File: src/rtl/up_counter.sv
// Enable-gated modulo-MODULO binary up-counter with a combinational terminal-count
// flag and a registered one-cycle wrap pulse.
module up_counter #(
    parameter int unsigned      WIDTH  = 4,
    parameter longint unsigned  MODULO = 64'd1 << WIDTH
) (
    input  logic             clock,
    input  logic             reset,
    input  logic             enable,
    output logic [WIDTH-1:0] count,
    output logic             tc,
    output logic             wrap
);

    // Terminal value; computed in 64 bits so WIDTH=32 with the full modulus is exact.
    localparam logic [WIDTH-1:0] LAST = WIDTH'(MODULO - 64'd1);

    generate
        if (WIDTH < 1 || WIDTH > 32 || MODULO < 64'd2 || MODULO > (64'd1 << WIDTH)) begin : g_bad_params
            $error("up_counter: illegal WIDTH/MODULO combination");
        end
    endgenerate

    logic [WIDTH-1:0] r_count;
    logic             r_wrap;
    logic             w_at_last;

    assign w_at_last = (r_count == LAST);

    // NOTE: sequential state uses non-blocking assignments so every register
    // samples pre-edge values, independent of statement order.
    always_ff @(posedge clock or negedge reset) begin
        if (!reset) begin
            r_count <= '0;
            r_wrap  <= 1'b0;
        end else if (enable) begin
            r_count <= w_at_last ? '0 : r_count + WIDTH'(1);
            r_wrap  <= w_at_last;
        end else begin
            r_wrap  <= 1'b0;
        end
    end

    assign count = r_count;
    assign tc    = w_at_last;
    assign wrap  = r_wrap;

endmodule

File: config.mk
export PLATFORM = asap7
export DESIGN_NAME = up_counter
export DESIGN_NICKNAME = d
export VERILOG_FILES = /design/src/rtl/up_counter.sv
export SDC_FILE = /design/constraint.sdc
export NUM_CORES = 1
export LEC_CHECK = 0
export ABC_CLOCK_PERIOD_IN_PS = 200
export BUFFER_PORTS_ARGS = -buffer_cell BUFx2_ASAP7_75t_R
export CORE_AREA = 2 2 6.1 6.3
export CORNER = TC
export DETAILED_ROUTE_END_ITERATION = 10
export DIE_AREA = 0 0 8.1 8.3
export GPL_TIMING_DRIVEN = 0
export HOLD_SLACK_MARGIN = 15.0
export PLACE_DENSITY = 0.5
export REMOVE_ABC_BUFFERS = 1
export SLEW_MARGIN = 5
export SYNTH_ARGS = -nofsm -noshare
export SYNTH_HDL_FRONTEND = slang
export SYNTH_SLANG_ARGS = --single-unit
export TNS_END_PERCENT = 1
File: constraint.sdc
# times in ps, capacitances in fF
create_clock -name clock -period 200 [get_ports clock]
set_clock_uncertainty 15 [all_clocks]
set_input_delay 40 -clock clock [delete_from_list [all_inputs] [get_ports clock]]
set_output_delay 40 -clock clock [all_outputs]
set_load 3 [all_outputs]
Yosys cells after proc, flatten, opt, wreduce, memory -nomap -nowiden

Cells that the tools add are included.

$add $sub $neg: 1
Multipliers: 0
Div/mod/pow operators: 0
Order comparisons: 0
Equal/unequal tests: 1
Shift operators: 0
Multiplexer cells: 2
Bitwise operators: 0
Reduce and logical (&&, ||, !) cells: 0

Operators by type and width:

| operator              | number |
|---|---|
| $add A4 B1 Y4 const B | 1 |
| $eq A4 B4 Y1 const B  | 1 |
| $mux W4               | 1 |
| $mux W1               | 1 |

Register bits: 5
Latch bits: 0
Bits in writable memories: 0
Memory bits (read-only): 0
Bits of input ports: 3
Output and inout bits: 6
Word-level logic and storage cells: 6
Memories: 0

Logic depth before layout (Yosys ltp)

Word-level depth: 2
Depth in mapped cells: 3

Least setup slack after synthesis

No wires, ideal clock.

Kind: register to register
Start point: reg r_count[0], in the netlist count[0]
End point: reg r_count[2], in the netlist count[2]
Library setup time: 28.3 ps
Data arrival time: 150.8 ps
Data required time: 156.7 ps
Path slack: 5.9 ps
Stages on the path, launching flop included: 4
Buffers on the path: 0
Clock period less this slack: 194.1 ps
Cells stage by stage: DFFASRHQNx1 > INVx2 > AND3x2 > XNOR2x1

Cells in the longest elaborated chain, start to end: 2
Elaborated cells on any way between the ends: 3

RTL lines:

| what                                                 | RTL line | RTL |
|---|---|---|
| start: declaration                                   | 24       | `logic [WIDTH-1:0] r_count;` |
| start signal: assignment                             | 37       | `r_count <= w_at_last ? '0 : r_count + WIDTH'(1);` |
| $add A4 B1 Y4 / $eq A4 B4 Y1 (equally long branches) | 37, 28   |  |
| $mux W4 (*)                                          | 37       |  |

Mark *: on every way between the ends. The rest lies on a longest branch, timed or not.
A chain may end at the register's enable or synchronous reset.

Worst setup path in the final report

Start point: reg r_count[2], in the netlist count[2]
End point: out tc

Cells in the longest elaborated chain, start to end: 1

RTL lines:

| what             | RTL line | RTL |
|---|---|---|
| $eq A4 B4 Y1     | 28       | `assign w_at_last = (r_count == LAST);` |
| end: declaration | 11       | `output logic tc,` |

Every way passes these cells.

==> results.ini <==
[synthesis]
ys_ff_latch=5
synth_top_cell_by_area=DFFASRHQNx1
seq_area_frac_synth_pct=56.0
ys_types=10
synth.top_cell.area_share_pct=56.0
leading_cell_type_by_number_of_instances_after_synthesis=DFFASRHQNx1
async_reset_ff_share_pct=100
synth.avg_cell_area_sq_um=0.154
synth.area.top_cells=DFFASRHQNx1 (56%), XNOR2x1 (10%), OR4x1 (6.0%), INVx1 (5.2%), INVx2 (5.2%)
ys.flop_type=DFFASRHQNx1
ys_warn_count=1
post_synth_instance_area_sq_um=3.38
syn_inst=22
synthTopCellsByCount=DFFASRHQNx1 (5), INVx1 (4), INVx2 (3)

[final_layout]
layoutNonFillerInstCount=75
antenna_cells=0
area_growth_pct=84.0
final_core_util_pct=38.5
drive_gt1_share_pct=60.0
finalNetCount=49
num-fill-cells=98

[clock_network]
cts_inserted_buffers=3
cts.sink_count=5
tritoncts=done
path_clk_slew_ps=12
insertion_delay_ps=36
cts-root-buf=BUFx2
h-tree-depth=1
maximum_buffer_depth_of_the_clock_tree=2

[sta]
layout_worst_path_cycle_share_pct=111
setup_viol_count_final=5
maxSlewHeadroom_pct=91.2
worst_pin_slew_ps=28.3
finalHoldWorstSlack_ps=21.4
timing.final.hold_violations=0
unrepaired_setup_endpoints_after_global_routing=yes
final_max_slew_viol_count=0
final.min_clock_period_ps=222
fin_setup_tns_ps=-40.9
timing.final.ws_setup_ps=-22.0
achievable_clock_frequency_mhz=4510

[global_route]
global_route.overflow_total=0
grt_start_max_net_pins=6
grt_usage_pct=1.36
wire_length_of_the_first_global_routing_pass_um=106
via_count_of_the_first_global_routing_pass=252

[drt]
detail_route.drc_violations=0
drtIter0Drc=5
routed-via-count=256
antenna_violating_nets_post_route=0
wirelength_um=66
drt-pass1-iter-count=2
routed_via_density=3.41
drt-wirelength-per-cell_um=0.880

[run]
cap_violations=0

[place]
detailedPlacementHpwl_um=51.7
dpl.cell_count=64
io_buffer_count=8
last_weighted_congestion_value_of_the_routability_driven_placer=0.471

[critical_path]
worst_ep_arrival_time_ps=167
setup.worst_path.start_class=flip-flop
critical_path.max_fanout=2
critPathRequiredTime_ps=145
crit_type=flip-flop to output pin
critPathCaptureType=output pin

[worst_hold_path]
type_of_the_worst_min_delay_path=input port to flip-flop

[outcome]
violations=negative setup slack
run_status=complete, but fails checks

[floorplanning]
fp.coreArea_sq_um=16.2
start_util_pct=20.9
io_pins=9
die_height_um=8.30
fp.dieW_um=8.10
fp-row-count=15
die_area_sq_um=67.2

[power_and_ir_drop]
power_leakage_nw=4.20
power.density_cell_area_nw_per_um2=34200
clock_group_share_of_total_power_pct=15.0
p_switching_mw=0.0761
power.share.combinational_pct=58.9
peakVddDrop_mv=7.18
netSwitchingFraction_pct=35.8
pwr-share-seq_pct=26.1
internal_power_mw=0.137

## flip-flops by register name, summed over array words and instances, names as in the netlist
signal	cells
wrap	1
count	4
## power by group through the flow
stage	Sequential [mW]	Combinational, mW	Clock [mW]
finish	0.0556	0.125	0.0319
global route	0.0566	0.130	0.0335
CTS	0.0558	0.127	0.0321
detailed placement	0.0665	0.0731	0
global placement	0.0663	0.0728	0
floorplan	0.0643	0.0520	0
## through the flow
stage,setup slack (ps),total power [mW],area (sq um)
floorplan,5.92,0.116,3.56
finish,-22.0,0.213,6.23
CTS,-23.9,0.214,6.23
global route,-28.0,0.220,6.23
global placement,-4.50,0.139,5.02
detailed placement,-4.30,0.140,5.02
## cells in the final DEF, fill, tap and decap left out
cell type	n
XNOR2x2	1
DFFASRHQNx1	5
AND3x2	1
BUFx6f	4
NOR2x1	2
OA21x2	1
OR4x1	2
INVx3	1
TIEHIx1	5
BUFx3	5
XNOR2x1	2
INVx2	4
BUFx2	10
INVx1	2
## worst max-delay path, stage by stage, from the launching register on
cell and delay (ps):
DFFASRHQNx1 60, OR4x1 41, INVx1 10, BUFx3 20
## kinds of logic after synthesis
logic type / count (synthesis) / share of synthesized area, %
other: 1 / 1.29
buffers and inverters: 7 / 10.3
xor gates and xnor gates: 3 / 15.1
DFF: 5 / 56.0
AOI/OAI and AO/OA: 1 / 3.02
and+or+nand+nor: 5 / 14.2
## path summary, 6_finish.rpt
check | startpoint | endpoint | slack [ps] | depth (start not counted)
min in group asynchronous | reset | wrap$_DFF_PN0_ | 28 | 4
setup / recovery | count[2]$_DFFE_PN0P_ | tc | -22 | 3
hold / removal | enable | count[0]$_DFFE_PN0P_ | 21 | 2
setup reg to reg | count[1]$_DFFE_PN0P_ | count[3]$_DFFE_PN0P_ | 14 | 3
max in group asynchronous | reset | count[0]$_DFFE_PN0P_ | 125 | 4
hold reg to reg | count[3]$_DFFE_PN0P_ | wrap$_DFF_PN0_ | 58 | 2
## timing repair
| action | in CTS | in global routing |
|---|---|---|
| gates resized for setup | 12 | 0 |
| pin swaps | 0 | 1 |
| hold endpoints to repair | 5 | 0 |
| setup buffers | 4 | 0 |
| hold buffers | 3 | 0 |
| endpoints found under the setup margin | 5 | 5 |
## per-layer routing
layer / vias to the layer above / global-route usage (%) / wire [um]
M5: 0 / 0.560 / 2
M2: 139 / 2.23 / 26
M6: 0 / 0 / 0
M3: 13 / 2.04 / 25
M7: - / 0 / 0
M1: 101 / - / -
M4: 3 / 2.04 / 11
## layout make-up
cell class	instances	area, sq um	share of cell area, %
Tie cell	5	0.219	3.51
Inverter	7	0.394	6.32
Clock buffer	4	0.292	4.68
Tap cell	30	0.875	14.1
Multi-Input combinational cell	9	1.09	17.6
Timing Repair Buffer	15	1.46	23.4
Sequential cell	5	1.90	30.4
Note: power is estimated with default switching activity, not from simulation.
